File: config.mk
export PLATFORM = asap7
export DESIGN_NAME = manchester_receiver
export DESIGN_NICKNAME = d
export VERILOG_FILES = /design/src/rtl/manchester_receiver.sv
export SDC_FILE = /design/constraint.sdc
export NUM_CORES = 1
export LEC_CHECK = 0
export BUFFER_PORTS_ARGS = -buffer_cell BUFx3_ASAP7_75t_R
export CORE_MARGIN = 0.75
export CORE_UTILIZATION = 60
export CORNER = WC
export CTS_CLUSTER_SIZE = 25
export DETAILED_ROUTE_END_ITERATION = 10
export PLACE_DENSITY_LB_ADDON = 0.1
export SLEW_MARGIN = 20
export SYNTH_ARGS = -nofsm -noshare
export SYNTH_HDL_FRONTEND = slang
export SYNTH_SLANG_ARGS = --single-unit
File: constraint.sdc
# times in ps, capacitances in fF
create_clock -name aclk -period 628 [get_ports aclk]
set_clock_uncertainty 10 [all_clocks]
set_input_delay 125.6 -clock aclk [delete_from_list [all_inputs] [get_ports aclk]]
set_output_delay 125.6 -clock aclk [all_outputs]
set_load 2 [all_outputs]
File: src/rtl/manchester_receiver.sv
// manchester_receiver: Manchester line decoder with preamble lock, sync-word hunt and AXI-Stream byte output
module manchester_receiver #(
    parameter int         HALF_BIT_CYCLES = 8,
    parameter logic [7:0] SYNC_WORD       = 8'hD5,
    parameter bit         INVERT          = 1'b0
) (
    input  logic       aclk,
    input  logic       aresetn,
    input  logic       serial_in,
    output logic [7:0] m_axis_tdata,
    output logic       m_axis_tvalid,
    input  logic       m_axis_tready,
    output logic       m_axis_tlast,
    output logic       overflow,
    output logic       frame_error
);
    localparam int SAT = 5 * HALF_BIT_CYCLES / 2;
    localparam int TW  = $clog2(SAT + 1);
    localparam logic [TW-1:0] T_SAT = TW'(SAT);
    localparam logic [TW-1:0] T_GL  = TW'(HALF_BIT_CYCLES / 2);
    localparam logic [TW-1:0] T_MID = TW'(3 * HALF_BIT_CYCLES / 2);

    typedef enum logic [1:0] {IDLE, HUNT, DATA} state_t;

    state_t        state, state_n;
    logic          s1, s2, s3;
    logic [TW-1:0] t_mid;
    logic [7:0]    shreg, shreg_n, pend, pend_n, shift_in;
    logic [2:0]    bitcnt, bitcnt_n;
    logic          pend_valid, pend_valid_n;
    logic          edge_det, bit_val, carrier_loss, glitch, mid_edge;
    logic          push, push_last, ferr;

    assign edge_det     = s2 ^ s3;
    assign bit_val      = s2 ^ INVERT;
    assign shift_in     = {shreg[6:0], bit_val};
    assign carrier_loss = (state != IDLE) && (t_mid == T_SAT);
    assign glitch       = (state != IDLE) && edge_det && !carrier_loss && (t_mid < T_GL);
    // In IDLE any edge is trusted as mid-bit: the 0x55 preamble has no boundary edges
    assign mid_edge     = edge_det && ((state == IDLE) || (!carrier_loss && t_mid >= T_MID));

    always_comb begin
        state_n      = state;
        shreg_n      = shreg;
        bitcnt_n     = bitcnt;
        pend_n       = pend;
        pend_valid_n = pend_valid;
        push         = 1'b0;
        push_last    = 1'b0;
        ferr         = 1'b0;
        case (state)
            IDLE: begin
                if (edge_det) begin
                    shreg_n = {7'b0, bit_val};
                    state_n = HUNT;
                end
            end
            HUNT: begin
                if (carrier_loss || glitch) begin
                    state_n = IDLE;
                end else if (mid_edge) begin
                    shreg_n = shift_in;
                    if (shift_in == SYNC_WORD) begin
                        state_n  = DATA;
                        bitcnt_n = 3'd0;
                    end
                end
            end
            DATA: begin
                if (carrier_loss || glitch) begin
                    push         = pend_valid;
                    push_last    = 1'b1;
                    ferr         = glitch || (bitcnt != 3'd0);
                    pend_valid_n = 1'b0;
                    state_n      = IDLE;
                end else if (mid_edge) begin
                    shreg_n  = shift_in;
                    bitcnt_n = bitcnt + 1'b1;
                    if (bitcnt == 3'd7) begin
                        push         = pend_valid;
                        pend_n       = shift_in;
                        pend_valid_n = 1'b1;
                    end
                end
            end
            default: state_n = IDLE;
        endcase
    end

    always_ff @(posedge aclk or negedge aresetn) begin
        if (!aresetn) begin
            s1            <= 1'b0;
            s2            <= 1'b0;
            s3            <= 1'b0;
            t_mid         <= '0;
            state         <= IDLE;
            shreg         <= '0;
            bitcnt        <= '0;
            pend          <= '0;
            pend_valid    <= 1'b0;
            m_axis_tdata  <= '0;
            m_axis_tvalid <= 1'b0;
            m_axis_tlast  <= 1'b0;
            overflow      <= 1'b0;
            frame_error   <= 1'b0;
        end else begin
            s1         <= serial_in;
            s2         <= s1;
            s3         <= s2;
            t_mid      <= mid_edge ? '0 : (t_mid == T_SAT ? t_mid : t_mid + 1'b1);
            state      <= state_n;
            shreg      <= shreg_n;
            bitcnt     <= bitcnt_n;
            pend       <= pend_n;
            pend_valid <= pend_valid_n;
            if (push && (!m_axis_tvalid || m_axis_tready)) begin
                m_axis_tdata  <= pend;
                m_axis_tlast  <= push_last;
                m_axis_tvalid <= 1'b1;
            end else if (push) begin
                if (push_last) m_axis_tlast <= 1'b1;
            end else if (m_axis_tvalid && m_axis_tready) begin
                m_axis_tvalid <= 1'b0;
            end
            overflow    <= push && m_axis_tvalid && !m_axis_tready;
            frame_error <= ferr;
        end
    end
endmodule
* Word level (Yosys, flattened, before mapping) *
Index checks and enable logic that the tools add are counted.

word-level totals
  flip-flop bits (word level) = 41
  input port bits = 4

cells by class
  bitwise gates (word level) = 2
  magnitude comparators = 2
  reductions and logical operators = 35
  eq/ne operators = 18
  muxes and demuxes = 35
  add/subtract/negate cells = 2

operators by type and width
  operator             number
  $mux 7               3
  $ne 2x2->1 const B   9
  $mux 1               17
  $reduce_bool 2->1    8
  $mux 3               5
  $pmux 7 s2           1
  $reduce_and 4->1     3
  $logic_and 1x1->1    10
  $mux 2               5
  $mux 5               2
  $eq 8x8->1 const B   1
  $ne 3x3->1 const B   2
  $pmux 2 s3           1
  $pmux 3 s2           1
  $reduce_and 6->1     1
  $add 5x1->5 const B  1
  $eq 5x5->1 const B   1
  $ge 5x4->1 const B   1
  $lt 5x3->1 const B   1
  $logic_or 1x1->1     4
  $ne 2x1->1 const B   2
  $reduce_and 2->1     2
  $add 3x1->3 const B  1
  $eq 3x3->1 const B   1
  other kinds (9)      11

* Depth between registers and ports, before layout *
Gate-level depths: netlist (run 1).

  depth in word-level cells = 12
  depth in mapped cells = 8

* Least setup slack after synthesis (run 1) *
OpenSTA, ideal clock, no wires.

  kind = flip-flop to flip-flop
  from = register s2, in the netlist bit_val
  to = register m_axis_tdata[0]
  cell stages (with the launch flop) = 7
  data arrival time = 428.9 ps
  buffers on the path = 1
  path slack = 154.1 ps
  period minus slack after synthesis = 473.9 ps
  cells stage by stage = DFFASRHQNx1 -> XNOR2x1 -> AO31x2 -> OR5x1 -> BUFx3 -> AOI211x1 -> OA21x2

between the ends
  word-level cells in the longest chain between the ends = 8

ends and longest elaborated chain
  item                             RTL line  source
  start: declaration               26        logic s1, s2, s3;
  start signal: assignment         93        s2 <= 1'b0;
  start signal: assignment         108       s2 <= s1;
  $xor 1x1->1 (*)                  34        assign edge_det = s2 ^ s3;
  $logic_and 1x1->1 (3 in series)  38        assign glitch = (state != IDLE) && edge_det && !carrier_loss && (t_mid < T_GL);
  $logic_or 1x1->1                 70        if (carrier_loss || glitch) begin
  $mux 1 (*)                       70
  $mux 1 (*)                       51        case (state)
  $logic_and 1x1->1 (*)            116       if (push && (!m_axis_tvalid || m_axis_tready)) begin
  end signal: assignment           117       m_axis_tdata <= pend;
  end: declaration                 10        output logic [7:0] m_axis_tdata,

Every way passes the cells marked *; elsewhere a longest branch is shown, timed or not.
A chain may end at the register's enable or synchronous reset.

* Worst setup path in the final report (run 1) *
  from = register s2, in the netlist bit_val
  to = register m_axis_tdata[6]

Same word-level chain as after synthesis.

==> results of run 1 <==
==> worst paths after layout <==
check | endpoint | slack (ps) | depth (start not counted)
min | s1 | 22 | 1
max reg2reg | m_axis_tdata[6] | 100 | 5
max | m_axis_tdata[6] | 100 | 5
max in group asynchronous | shreg[1] | 505 | 1
min in group asynchronous | m_axis_tdata[7] | 50 | 1
min reg2reg | bit_val | 58 | 1
==> flip-flops by register name, summed over array words and instances (netlist names) <==
register,flops
pend,8
m_axis_tdata,8
m_axis_tvalid,1
state,2
s1,1
pend_valid,1
s3,1
bitcnt,3
frame_error,1
bit_val,1
shreg,7
overflow,1
m_axis_tlast,1
t_mid,5
==> worst max-delay path: stages (launching register included) <==
cell	delay [ps]
DFFASRHQNx1_ASAP7_75t_R	128
XNOR2x1_ASAP7_75t_R	53
AO31x2_ASAP7_75t_R	54
OR5x1_ASAP7_75t_R	123
AOI211x1_ASAP7_75t_R	79
OA21x2_ASAP7_75t_R	56
==> cells in the final DEF (no fill, tap or decap), types with 2 or more instances in the layout <==
cell type / Yosys / layout
XNOR2x2_ASAP7_75t_R: 2 / 2
OR2x2_ASAP7_75t_R: 4 / 4
OR3x1_ASAP7_75t_R: 10 / 10
AOI21x1_ASAP7_75t_R: 6 / 6
BUFx2_ASAP7_75t_R: 3 / 6
AND2x2_ASAP7_75t_R: 7 / 7
TIEHIx1_ASAP7_75t_R: 1 / 41
OR4x1_ASAP7_75t_R: 3 / 3
AO21x1_ASAP7_75t_R: 6 / 6
OAI21x1_ASAP7_75t_R: 12 / 12
INVx1_ASAP7_75t_R: 37 / 37
DFFASRHQNx1_ASAP7_75t_R: 41 / 41
AND4x1_ASAP7_75t_R: 3 / 3
OA21x2_ASAP7_75t_R: 13 / 13
XOR2x2_ASAP7_75t_R: 2 / 2
NAND2x1_ASAP7_75t_R: 11 / 11
BUFx3_ASAP7_75t_R: 2 / 15
AO211x2_ASAP7_75t_R: 8 / 8
NOR2x1_ASAP7_75t_R: 6 / 6
OR5x1_ASAP7_75t_R: 2 / 2
AND3x1_ASAP7_75t_R: 6 / 6
==> cell families after synthesis <==
group                  after synthesis
AO/OA/AOI/OAI                       49
XOR/XNOR                             5
buffers and inverters               44
flip-flops                          41
other                                1
AND/OR/NAND/NOR                     55
==> layout make-up <==
cell class | count | area (sq um)
Multi-Input combinational cell | 109 | 12.6
Inverter | 37 | 1.62
Tie cell | 41 | 1.79
Sequential cell | 41 | 15.5
Timing Repair Buffer | 17 | 1.53
Fill cell | 264 | 14.4
Clock buffer | 6 | 0.539
Tap cell | 52 | 1.52
Clock inverter | 2 | 0.160
==> power by group through the flow <==
stage | Combinational [mW] | Clock [mW] | Sequential, mW
2_1_floorplan | 0.0377 | 0 | 0.0603
3_3_place_gp | 0.0390 | 0 | 0.0629
3_5_place_dp | 0.0393 | 0 | 0.0631
4_1_cts | 0.0395 | 0.0320 | 0.0617
5_1_grt | 0.0418 | 0.0341 | 0.0625
6_report | 0.0395 | 0.0315 | 0.0617
==> stage by stage <==
step | worst slack, ps | power, mW | util, %
final | 99.7 | 0.133 | 71.1
after global routing | 81.9 | 0.138 | 71.1
after CTS | 97.7 | 0.133 | 71.1
after detailed placement | 106 | 0.102 | 69.7
after global placement | 114 | 0.102 | 69.7
after floorplan | 154 | 0.0980 | -
==> routing by layer <==
layer,wire (um),vias to the layer above
M4,29,12
M7,0,-
M5,9,0
M3,236,64
M1,-,711
M6,0,0
M2,150,991
==> Yosys cell counts (all sizes together) <==
| cell | n | area (sq um) |
|---|---|---|
| OR3 | 10 | 0.875 |
| NOR3 | 1 | 0.160 |
| AND5 | 1 | 0.292 |
| TIEHI | 1 | 0.0437 |
| AOI211 | 1 | 0.175 |
| BUF | 7 | 0.656 |
| DFFASRHQN | 41 | 15.5 |
| AOI21 | 6 | 0.700 |
| OA21 | 13 | 1.33 |
| AO221 | 1 | 0.146 |
| NOR2 | 6 | 0.525 |
| INV | 37 | 1.62 |
| OR4 | 3 | 0.306 |
| OAI21 | 12 | 1.40 |
| AND2 | 7 | 0.612 |
| AND3 | 6 | 0.525 |
| XOR2 | 2 | 0.321 |
| XNOR2 | 3 | 0.496 |
| NAND2 | 12 | 1.11 |
| AO211 | 8 | 1.87 |
| AO31 | 1 | 0.233 |
| AND4 | 3 | 0.306 |
| OA211 | 1 | 0.117 |
| AO21 | 6 | 0.525 |
| OR2 | 4 | 0.350 |
| OR5 | 2 | 0.233 |
==> impl_results.md, run 1 <==
* Max-cap check violation count at 0
* P&R area growth vs syn at 15.9%
* Total length of routed wires at about 430 um
* Final min period at 528 ps
* CP startpoint: bit_val
* Hold wc startpoint: serial_in
* Cts bufs inserted at 5
* Via-per-instance ratio at roughly 5.8
* Post-CTS sizing at 0
* Summed negative setup slack over all endpoints at 0 ps
* Total core area at just under 50 sq um
* CTS tree: done
* Worst Setup Path Type: register to register
* Leakage power at roughly 330 nW
* Result of the run: finished clean
* Clock transition time at the flip-flop clock pins of the worst setup and hold paths at approximately 58 ps
* Pin count of the biggest net entering global routing at 42
* Clock latency at the later pin of the worst-skew pair at slightly above 80 ps
* Adder and majority gate portion of the synthesized area at 0%
* Part of the power in registers at 46.5%
* Count of placed standard cells including taps at just under 300
* H-tree lvl count at 2
* Post-synthesis share of cell area spent on and, or, nand and nor gates at between 10% and 20%
* ANT cells at 0
* Internal power at around 0.08 mW
* Global route overflow at 0
* Clk sinks at 41
* Number of buffers between clock root and the deepest sink at 2
* Worst Tran Pin Value at roughly 180 ps
* Number of failing hold endpoints at the final stage at 0
* Vias post-DR at about 1,800
* Buffer type at the clock tree root: BUFx2_ASAP7_75t_R
* Post-detailed-route wirelength per cell at around 1.4 um
* Share of cells above drive strength 1 at between 20% and 30%
* Final HPWL DP at around 320 um
* Number of endpoints failing setup at the final stage at 0
* Unrepaired setup endpoints after global routing: no
* Slew margin rel. at between 40% and 50%
* Synthesized area divided by synthesized cell count at between 0.15 and 0.2 sq um
* Critical path arrival at 574 ps
* Final period utilization at between 80% and 90%
* Post-synth cell types at 31
* Proportion of power drawn by combinational gates at about 30%
* Global-route usage over all layers at approximately 8%
* Weighted congestion reported at the end of routability-driven placement at between 0.5 and 0.6
* Starting utilization of the core area at about 60%
* Dominant combinational cell family by area after synthesis: compound AO/OA/AOI/OAI gates
* Cell area reported after detailed placement at approximately 35 sq um
* Horiz. Die Dim at around 8.6 um
* Power density of the placed cells at about 3800 mW/mm^2
* Initial DRC count at 21
* Global Route M2 Usage at between 10% and 20%
* Number of buffers inserted by port buffering at 15
* Count of non-filler cells in the finished layout at roughly 300
* Seq/Total Area, Yosys at 51.0%
* Share of total power consumed by net switching at 37.9%
* Number of flip-flops and latches in the synthesized netlist at between 40 and 50
* Global-route track usage on M3 at between 10% and 20%
* Hold-fix buffer count after cts at 0
* Total number of nets in the final design at roughly 260
* Synthesized netlist cell count at between 150 and 200
* Power dissipated by switching net loads at approximately 0.050 mW
* Part of the power in the clock network at 23.7%
* Synthesized cell area at 30.5 sq um
* Die height at between 8 and 9 um
* Pins over their slew limit at 0
* Worst Setup End Kind: register
* GRT busiest layer: M3
* Number of ports placed on the die boundary at 16
* Post-CTS repair timing setup buffer count at 0
* Drt drc at 0
* Maximum fanout along the worst path at 10
* Worst Hold Margin at 21.8 ps
* First-pass GRT wire length at around 760 um
* Beginning of the worst register-to-register path: bit_val
* First drt pass iteration count at 3
* M4 layer usage reported by global route at roughly 2.6%
* Type of the tightest min-delay check: input pin to register
* XOR/XNOR Fraction of Synth Area at roughly 2.7%
* Area of all placed cells without fillers at approximately 35 sq um
* CP Data Required Time at roughly 670 ps
* Die Footprint at ~74 sq um
* Compound-cell area share of the yosys netlist at 21.3%
* Max frequency at between 1500 and 2000 MHz
* Synth warnings at 1
* Row cnt at 26
* Count of nets left with antenna violations after detail routing at 0
* Max rail drop VDD at between 900 and 1000 uV
* Vias in the first global route at 1,818
* Critical Path Source Type: register
(Power assumes the default switching activity.)
==> run 2, diff against run 1 <==
--- a/config.mk
+++ b/config.mk
@@ -5,9 +5,10 @@
 export SDC_FILE = /design/constraint.sdc
 export NUM_CORES = 1
 export LEC_CHECK = 0
+export ABC_AREA = 1
 export BUFFER_PORTS_ARGS = -buffer_cell BUFx3_ASAP7_75t_R
 export CORE_MARGIN = 0.75
-export CORE_UTILIZATION = 60
+export CORE_UTILIZATION = 54
 export CORNER = WC
 export CTS_CLUSTER_SIZE = 25
 export DETAILED_ROUTE_END_ITERATION = 10
==> constraint.sdc (replaced) <==
# times in ps, capacitances in fF
create_clock -name aclk -period 454 [get_ports aclk]
set_clock_uncertainty 10 [all_clocks]
set_input_delay 90.8 -clock aclk [delete_from_list [all_inputs] [get_ports aclk]]
set_output_delay 90.8 -clock aclk [all_outputs]
set_load 2 [all_outputs]
==> run 2 against run 1 <==
Effect of this change: global-route usage down 0.84 points; sequential cell count stayed put; area after synthesis is 6.5% higher; sequential share of layout area shrank 3.9 points; final area rose by 9.8%; non-clock buffer count rose by 16; first-iteration DRC count rose by 140%; cell count up 14%; largest cell class unchanged; critical path type unchanged; combinational power rose to 2.6 times the previous value; register-to-register slack worse by 83 ps; synthesized cell count is 11% higher.
==> impl_results.md, run 2 <==
* Result of the run: finished clean (unchanged)
* Worst-path cell with the longest stage delay: DFFASRHQNx1_ASAP7_75t_R (unchanged)
* Part of the power in the clock network at 18.4% (was 23.7%)
* Capture point of the worst reg-to-reg path: m_axis_tdata[6] (unchanged)
* Weighted congestion reported at the end of routability-driven placement at 0.565 (was 0.512)
* Slew margin rel. at 42.8% (was 43.9%)
* Global route overflow at 0 (unchanged)
* Worst Setup End Kind: register (unchanged)
* Total length of routed wires at 442 um (was 425 um)
* Synthesized cell area at 32.4 sq um (was 30.5 sq um)
* CTS tree: done (unchanged)
* Post-synth cell types at 29 (was 31)
* Number of cells traversed by the worst register-to-register path at 8 (was 5)
* Global Route M2 Usage at 17.3% (was 15.0%)
* Number of buffers inserted by port buffering at 15 (unchanged)
* Part of the power in registers at 36.5% (was 46.5%)
* Max frequency at 2290 MHz (was 1890 MHz)
* Predominant post-synthesis flop cell: DFFASRHQNx1_ASAP7_75t_R (unchanged)
* First drt pass iteration count at 3 (unchanged)
* Global-route track usage on M3 at 12.7% (was 17.8%)
* Clock latency at the later pin of the worst-skew pair at 83 ps (was 81 ps)
* Worst-path cell chain: NAND2x1 -> INVx1 -> NAND3x2 -> AOI21x1 -> OAI21x1 -> BUFx6f -> OAI21x1 -> NAND2x2 (was XNOR2x1 -> AO31x2 -> OR5x1 -> AOI211x1 -> OA21x2)
* Leading area contributor after synthesis: DFFASRHQNx1_ASAP7_75t_R (unchanged)
* Pin count of the biggest net entering global routing at 42 (unchanged)
* Area of all placed cells without fillers at 38.8 sq um (was 35.3 sq um)
* Drt drc at 0 (unchanged)
* Most used cells in the layout excluding fill and tap cells: 41 x DFFASRHQNx1_ASAP7_75t_R, 41 x TIEHIx1_ASAP7_75t_R, 35 x INVx1_ASAP7_75t_R, 24 x NAND2x1_ASAP7_75t_R, 23 x OAI21x1_ASAP7_75t_R (was 41 x DFFASRHQNx1_ASAP7_75t_R, 41 x TIEHIx1_ASAP7_75t_R, 37 x INVx1_ASAP7_75t_R, 15 x BUFx3_ASAP7_75t_R, 13 x OA21x2_ASAP7_75t_R)
* Maximum fanout along the worst path at 11 (was 10)
* Count of non-filler cells in the finished layout at 349 (was 305)
* Clk sinks at 41 (unchanged)
* Cell seen most often among critical-path stages: OAI21x1_ASAP7_75t_R
* Beginning of the worst register-to-register path: t_mid[3] (was bit_val)
* Number of endpoints failing setup at the final stage at 0 (unchanged)
* Post-detailed-route wirelength per cell at 1.27 um (was 1.39 um)
* Minimum setup slack after placement at 11.6 ps (was 106 ps)
* Cell area reported after detailed placement at 37.8 sq um (was 34.6 sq um)
* Count of placed standard cells including taps at 337 (was 297)
* Clock transition time at the flip-flop clock pins of the worst setup and hold paths at 62 ps (was 58 ps)
* Synth warnings at 1 (unchanged)
* Final min period at 437 ps (was 528 ps)
* CP startpoint: t_mid[3] (was bit_val)
* Via-per-instance ratio at 5.59 (was 5.83)
* Power density of the placed cells at 5760 mW/mm^2 (was 3760 mW/mm^2)
* Horiz. Die Dim at 9.25 um (was 8.62 um)
* Count of nets left with antenna violations after detail routing at 0 (unchanged)
* Synthesized netlist cell count at 216 (was 195)
* Proportion of power drawn by combinational gates at 45.1% (was 29.8%)
* Cell with the most instances after synthesis: DFFASRHQNx1_ASAP7_75t_R (unchanged)
* M4 layer usage reported by global route at 2.32% (was 2.62%)
* Total core area at 58.4 sq um (was 49.7 sq um)
* Share of cells above drive strength 1 at 21.5% (was 25.7%)
* Total number of nets in the final design at 296 (was 256)
* Critical Path Source Type: register (unchanged)
* Area contributors post-synth: DFFASRHQNx1_ASAP7_75t_R 48%, OAI21x1_ASAP7_75t_R 8.3%, NAND2x1_ASAP7_75t_R 6.5%, NAND3x1_ASAP7_75t_R 5.4%, NOR2x1_ASAP7_75t_R 5.4% (was DFFASRHQNx1_ASAP7_75t_R 51%, AO211x2_ASAP7_75t_R 6.1%, INVx1_ASAP7_75t_R 5.3%, OAI21x1_ASAP7_75t_R 4.6%, OA21x2_ASAP7_75t_R 4.4%)
* Die Footprint at 85.5 sq um (was 74.4 sq um)
* Slowest Stage Delay on Critical Path at 123 ps (was 128 ps)
* Type of the tightest min-delay check: input pin to register (unchanged)
* Seq/Total Area, Yosys at 47.9% (was 51.0%)
* Unrepaired setup endpoints after global routing: no (unchanged)
* Number of buffers between clock root and the deepest sink at 2 (unchanged)
* Vias in the first global route at 1,779 (was 1,818)
* Worst Setup Path Type: register to register (unchanged)
* Worst Tran Pin Value at 183 ps (was 180 ps)
* Synthesized area divided by synthesized cell count at 0.150 sq um (was 0.156 sq um)
* Initial DRC count at 50 (was 21)
* Final period utilization at 96.3% (was 84.1%)
* Summed negative setup slack over all endpoints at 0 ps (unchanged)
* GRT busiest layer: M2 (was M3)
* Vias post-DR at 1,950 (was 1,778)
* Largest registers ranked by flip-flop count: m_axis_tdata (8), pend (8), shreg (7) (unchanged)
* Share of total power consumed by net switching at 46.2% (was 37.9%)
* Number of flip-flops and latches in the synthesized netlist at 41 (unchanged)
* First-pass GRT wire length at 778 um (was 758 um)
* Max rail drop VDD at 1870 uV (was 916 uV)
* Buffer type at the clock tree root: BUFx2_ASAP7_75t_R (unchanged)
* Final HPWL DP at 347 um (was 322 um)
* Async set-or-reset flop fraction in the synthesized netlist at 100% (unchanged)
* Post-CTS sizing at 0 (unchanged)
* Hold wc startpoint: serial_in (unchanged)
* Max-cap check violation count at 0 (unchanged)
* Leading post-synthesis cells by instance count: 41 x DFFASRHQNx1_ASAP7_75t_R, 35 x INVx1_ASAP7_75t_R, 24 x NAND2x1_ASAP7_75t_R (was 41 x DFFASRHQNx1_ASAP7_75t_R, 37 x INVx1_ASAP7_75t_R, 13 x OA21x2_ASAP7_75t_R)
* H-tree lvl count at 2 (unchanged)
* Power dissipated by switching net loads at 0.103 mW (was 0.0503 mW)
* Number of failing hold endpoints at the final stage at 0 (unchanged)
* CP endpoint: m_axis_tdata[6] (unchanged)
* Leakage power at 365 nW (was 327 nW)
* Pins over their slew limit at 0 (unchanged)
* Critical path arrival at 485 ps (was 574 ps)
* ANT cells at 0 (unchanged)
* Internal power at 0.120 mW (was 0.0821 mW)
* Starting utilization of the core area at 55.5% (was 61.3%)
* Global-route usage over all layers at 6.98% (was 7.82%)
* CP Data Required Time at 502 ps (was 674 ps)
* Die height at 9.25 um (was 8.62 um)
* Row cnt at 28 (was 26)
* Worst Slack Setup Final at 16.6 ps (was 99.7 ps)
* R2R setup slack at 17 ps (was 100 ps)
* P&R area growth vs syn at 19.5% (was 15.9%)
* Area share of the largest cell type after synthesis at 47.9% (was 51.0%)
* Cts bufs inserted at 5 (unchanged)
* Number of ports placed on the die boundary at 16 (unchanged)
==> run 2: cell count changes after synthesis, moves of 4 or more <==
cell and change:
OR3x1_ASAP7_75t_R -7, AO21x1_ASAP7_75t_R +7, OAI21x1_ASAP7_75t_R +11, NAND2x1_ASAP7_75t_R +13
OAI22x1_ASAP7_75t_R +6, AO211x2_ASAP7_75t_R -8, OA21x2_ASAP7_75t_R -12, NAND3x1_ASAP7_75t_R +11
AND2x2_ASAP7_75t_R -4, INVx2_ASAP7_75t_R +5, OR2x2_ASAP7_75t_R -4, NOR2x1_ASAP7_75t_R +14
==> run 2: critical path: cells and delay by family, from the launching register on <==
kind | cells | cell delay (ps)
AND/OR/NAND/NOR | 3 | 112
AO/OA/AOI/OAI | 3 | 92
flip-flops | 1 | 123
buffers and inverters | 2 | 71
==> run 2: what timing repair did <==
action | 4_1_cts | 5_1_grt
hold buffers | 1 | 0
hold endpoints to repair | 1 | 0
setup buffers | 0 | 3
setup endpoints to repair | 0 | 13
==> run 2: logic make-up (layout without fill, tap and decap cells) <==
| family | count (synthesis) | count (layout) | share of synthesized area, % |
|---|---|---|---|
| AND/OR/NAND/NOR | 79 | 79 | 27.1 |
| AO/OA/AOI/OAI | 48 | 48 | 16.6 |
| buffers and inverters | 45 | 82 | 7.19 |
| flip-flops | 41 | 41 | 47.9 |
| XOR/XNOR | 2 | 2 | 1.03 |
| other | 1 | 41 | 0.135 |
==> run 2: metal layers <==
| layer | vias up | wire (um) |
|---|---|---|
| M6 | 0 | 0 |
| M3 | 66 | 210 |
| M1 | 789 | - |
| M5 | 0 | 9 |
| M2 | 1084 | 193 |
| M7 | - | 0 |
| M4 | 11 | 30 |
==> run 2: area by class of cell <==
cell class                      instances  area [sq um]
Fill cell                             316          19.6
Sequential cell                        41          15.5
Multi-Input combinational cell        129          14.5
Timing Repair Buffer                   33          2.74
Inverter                               41          1.91
Tie cell                               41          1.79
Tap cell                               56          1.63
Clock buffer                            5         0.365
Clock inverter                          3         0.262
==> run 2: how the worst min path moves through the flow <==
| stage | to | slack [ps] | cells after the start |
|---|---|---|---|
| 2_1_floorplan | bit_val | 53 | 0 |
| 3_3_place_gp | bit_val | 57 | 1 |
| 3_5_place_dp | bit_val | 59 | 1 |
| 4_1_cts | s1 | 7 | 2 |
| 5_1_grt | s1 | 3 | 2 |
| 6_report | s1 | 10 | 2 |
==> run 2: power groups by stage <==
stage | registers, mW | clock network [mW] | logic [mW]
floorplan | 0.0846 | 0 | 0.0792
global placement | 0.0838 | 0 | 0.0982
detailed placement | 0.0839 | 0 | 0.0979
CTS | 0.0819 | 0.0417 | 0.0985
global route | 0.0827 | 0.0444 | 0.105
finish | 0.0814 | 0.0411 | 0.101
==> run 2: stage by stage <==
step / power, mW / utilization, % / hold WS, ps
floorplan: 0.164 / - / 52.6
global placement: 0.182 / 64.8 / 57.4
detailed placement: 0.182 / 64.8 / 59.3
CTS: 0.222 / 66.0 / 7.22
global route: 0.232 / 66.4 / 2.66
finish: 0.223 / 66.4 / 9.82
==> run 3, diff against run 2 <==
--- a/config.mk
+++ b/config.mk
@@ -5,13 +5,12 @@
 export SDC_FILE = /design/constraint.sdc
 export NUM_CORES = 1
 export LEC_CHECK = 0
-export ABC_AREA = 1
-export BUFFER_PORTS_ARGS = -buffer_cell BUFx3_ASAP7_75t_R
 export CORE_MARGIN = 0.75
-export CORE_UTILIZATION = 54
+export CORE_UTILIZATION = 56
 export CORNER = WC
 export CTS_CLUSTER_SIZE = 25
 export DETAILED_ROUTE_END_ITERATION = 10
+export DONT_BUFFER_PORTS = 1
 export PLACE_DENSITY_LB_ADDON = 0.1
 export SLEW_MARGIN = 20
 export SYNTH_ARGS = -nofsm -noshare
==> run 3 against run 2 <==
Effect of this change: clock-buffer cell count rose by 2; combinational power fell by 31%; critical endpoint is now pend[4]; non-clock buffer count fell by 13; routed wire length rose by 4.5%; via count fell by 4.4%; register-to-register slack got worse by 6 ps; critical path depth fell by 2; cell count fell by 11%; largest power group is now registers; die area fell by 7.9%; clock power rose by 26%; final area fell by 7.2%.
==> impl_results.md, run 3 (same netlist as run 1, synthesis figures left out) <==
* Die height at 8.87 um (was 9.25 um)
* Worst Setup End Kind: register (unchanged)
* Maximum fanout along the worst path at 18 (was 11)
* Worst-path cell chain: OR2x2 -> AO31x2 -> OR5x1 -> BUFx6f -> AND2x2 -> AOI21x1 (was NAND2x1 -> INVx1 -> NAND3x2 -> AOI21x1 -> OAI21x1 -> BUFx6f -> OAI21x1 -> NAND2x2)
* Power density of the placed cells at 5700 mW/mm^2 (was 5760 mW/mm^2)
* Worst Slack Setup Final at 10.9 ps (was 16.6 ps)
* Final HPWL DP at 351 um (was 347 um)
* Part of the power in registers at 40.6% (was 36.5%)
* Worst Tran Pin Value at 127 ps (was 183 ps)
* Leakage power at 342 nW (was 365 nW)
* H-tree lvl count at 2 (unchanged)
* Slowest Stage Delay on Critical Path at 126 ps (was 123 ps)
* Drt drc at 0 (unchanged)
* Count of nets left with antenna violations after detail routing at 0 (unchanged)
* Final min period at 443 ps (was 437 ps)
* Result of the run: finished clean (unchanged)
* Initial DRC count at 48 (was 50)
* Worst Setup Path Type: register to register (unchanged)
* Internal power at 0.129 mW (was 0.120 mW)
* Vias in the first global route at 1,769 (was 1,779)
* Buffer type at the clock tree root: BUFx2_ASAP7_75t_R (unchanged)
* Number of buffers between clock root and the deepest sink at 2 (unchanged)
* Largest registers ranked by flip-flop count: m_axis_tdata (8), pend (8), shreg (7) (unchanged)
* Number of ports placed on the die boundary at 16 (unchanged)
* Post-detailed-route wirelength per cell at 1.49 um (was 1.27 um)
* Count of non-filler cells in the finished layout at 310 (was 349)
* Max-cap check violation count at 0 (unchanged)
* First-pass GRT wire length at 791 um (was 778 um)
* Clock latency at the later pin of the worst-skew pair at 81 ps (was 83 ps)
* Vias post-DR at 1,864 (was 1,950)
* Minimum setup slack after placement at 3.71 ps (was 11.6 ps)
* Critical path arrival at 483 ps (was 485 ps)
* Number of buffers inserted by port buffering at 0 (was 15)
* Unrepaired setup endpoints after global routing: yes (was no)
* Row cnt at 27 (was 28)
* Number of buffers and inverters on the critical path at 1 (was 2)
* Total number of nets in the final design at 259 (was 296)
* Max frequency at 2260 MHz (was 2290 MHz)
* First drt pass iteration count at 3 (unchanged)
* Die Footprint at 78.7 sq um (was 85.5 sq um)
* P&R area growth vs syn at 18.1% (was 19.5%)
* Count of placed standard cells including taps at 297 (was 337)
* CTS tree: done (unchanged)
* Global route overflow at 0 (unchanged)
* Share of cells above drive strength 1 at 27.3% (was 21.5%)
* Weighted congestion reported at the end of routability-driven placement at 0.536 (was 0.565)
* Via-per-instance ratio at 6.01 (was 5.59)
* Slew margin rel. at 60.4% (was 42.8%)
* Starting utilization of the core area at 56.9% (was 55.5%)
* Total core area at 53.5 sq um (was 58.4 sq um)
* Cts bufs inserted at 5 (unchanged)
* Final period utilization at 97.6% (was 96.3%)
* Global-route usage over all layers at 7.94% (was 6.98%)
* Proportion of power drawn by combinational gates at 34.0% (was 45.1%)
* Most used cells in the layout excluding fill and tap cells: 41 x DFFASRHQNx1_ASAP7_75t_R, 41 x TIEHIx1_ASAP7_75t_R, 36 x INVx1_ASAP7_75t_R, 19 x BUFx2_ASAP7_75t_R, 13 x OA21x2_ASAP7_75t_R (was 41 x DFFASRHQNx1_ASAP7_75t_R, 41 x TIEHIx1_ASAP7_75t_R, 35 x INVx1_ASAP7_75t_R, 24 x NAND2x1_ASAP7_75t_R, 23 x OAI21x1_ASAP7_75t_R)
* Power dissipated by switching net loads at 0.0754 mW (was 0.103 mW)
* Share of total power consumed by net switching at 36.8% (was 46.2%)
* Total length of routed wires at 462 um (was 442 um)
* Pin count of the biggest net entering global routing at 42 (unchanged)
* CP delay by family, top: simple AND/OR/NAND/NOR gates (was flip-flops)
* Type of the tightest min-delay check: input pin to register (unchanged)
* Clock transition time at the flip-flop clock pins of the worst setup and hold paths at 60 ps (was 62 ps)
* Worst-path cell with the longest stage delay: DFFASRHQNx1_ASAP7_75t_R (unchanged)
* Number of failing hold endpoints at the final stage at 0 (unchanged)
* ANT cells at 0 (unchanged)
* CP Data Required Time at 494 ps (was 502 ps)
* Number of endpoints failing setup at the final stage at 0 (unchanged)
* Max rail drop VDD at 1560 uV (was 1870 uV)
* Clk sinks at 41 (unchanged)
* Part of the power in the clock network at 25.3% (was 18.4%)
* Critical Path Source Type: register (unchanged)
* Pins over their slew limit at 0 (unchanged)
* Horiz. Die Dim at 8.87 um (was 9.25 um)
run 3: per-layer routing:
metal / routed length, um / track usage (%) / vias to the layer above
M1: - / - / 715
M2: 172 / 17.4 / 1068
M3: 250 / 16.8 / 72
M4: 32 / 2.59 / 9
M5: 6 / 1.83 / 0
M6: 0 / 0 / 0
M7: 0 / 0 / -
run 3: final cells by class:
class	count	area, sq um
clock buffers	7	0.773
clock inverters	1	0.0875
fillers	269	17.6
inverters	37	1.63
multi-input cells	109	12.7
flip-flops and latches	41	15.5
well taps	54	1.57
tie cells	41	1.79
repair buffers	20	1.84
run 3: power by group through the flow:
stage	Combinational [mW]	Sequential [mW]	Clock [mW]
2_1_floorplan	0.0521	0.0834	0
4_1_cts	0.0681	0.0831	0.0522
3_5_place_dp	0.0656	0.0851	0
5_1_grt	0.0733	0.0842	0.0553
6_report	0.0697	0.0833	0.0519
3_3_place_gp	0.0645	0.0849	0
run 3: stage by stage:
stage | cell area [sq um] | TNS [ps] | utilization (%) | total power, mW | hold WS, ps
floorplan | 32.2 | -119 | - | 0.135 | 52.6
CTS | 35.8 | 0 | 66.9 | 0.203 | 11.1
global route | 36.0 | -13.3 | 67.2 | 0.213 | 4.36
global placement | 34.4 | 0 | 64.3 | 0.149 | 53.4
detailed placement | 34.4 | 0 | 64.3 | 0.151 | 53.2
finish | 36.0 | 0 | 67.2 | 0.205 | 11.8
run 3: worst paths after layout:
kind                                     from            end  slack, ps  cells past startpoint
min in group asynchronous             aresetn       state[0]         17                      2
worst min-delay path            m_axis_tready  m_axis_tvalid         12                      2
worst min register to register             s1        bit_val         57                      1
max in group asynchronous             aresetn        pend[6]        375                      2
worst max register to register       t_mid[3]        pend[4]         11                      6
worst max-delay path                 t_mid[3]        pend[4]         11                      6
run 3: timing repair:
action	CTS	global route
setup endpoints to repair	8	6
pin swaps	1	0
hold buffers	4	0
setup buffers	1	0
hold endpoints to repair	42	0
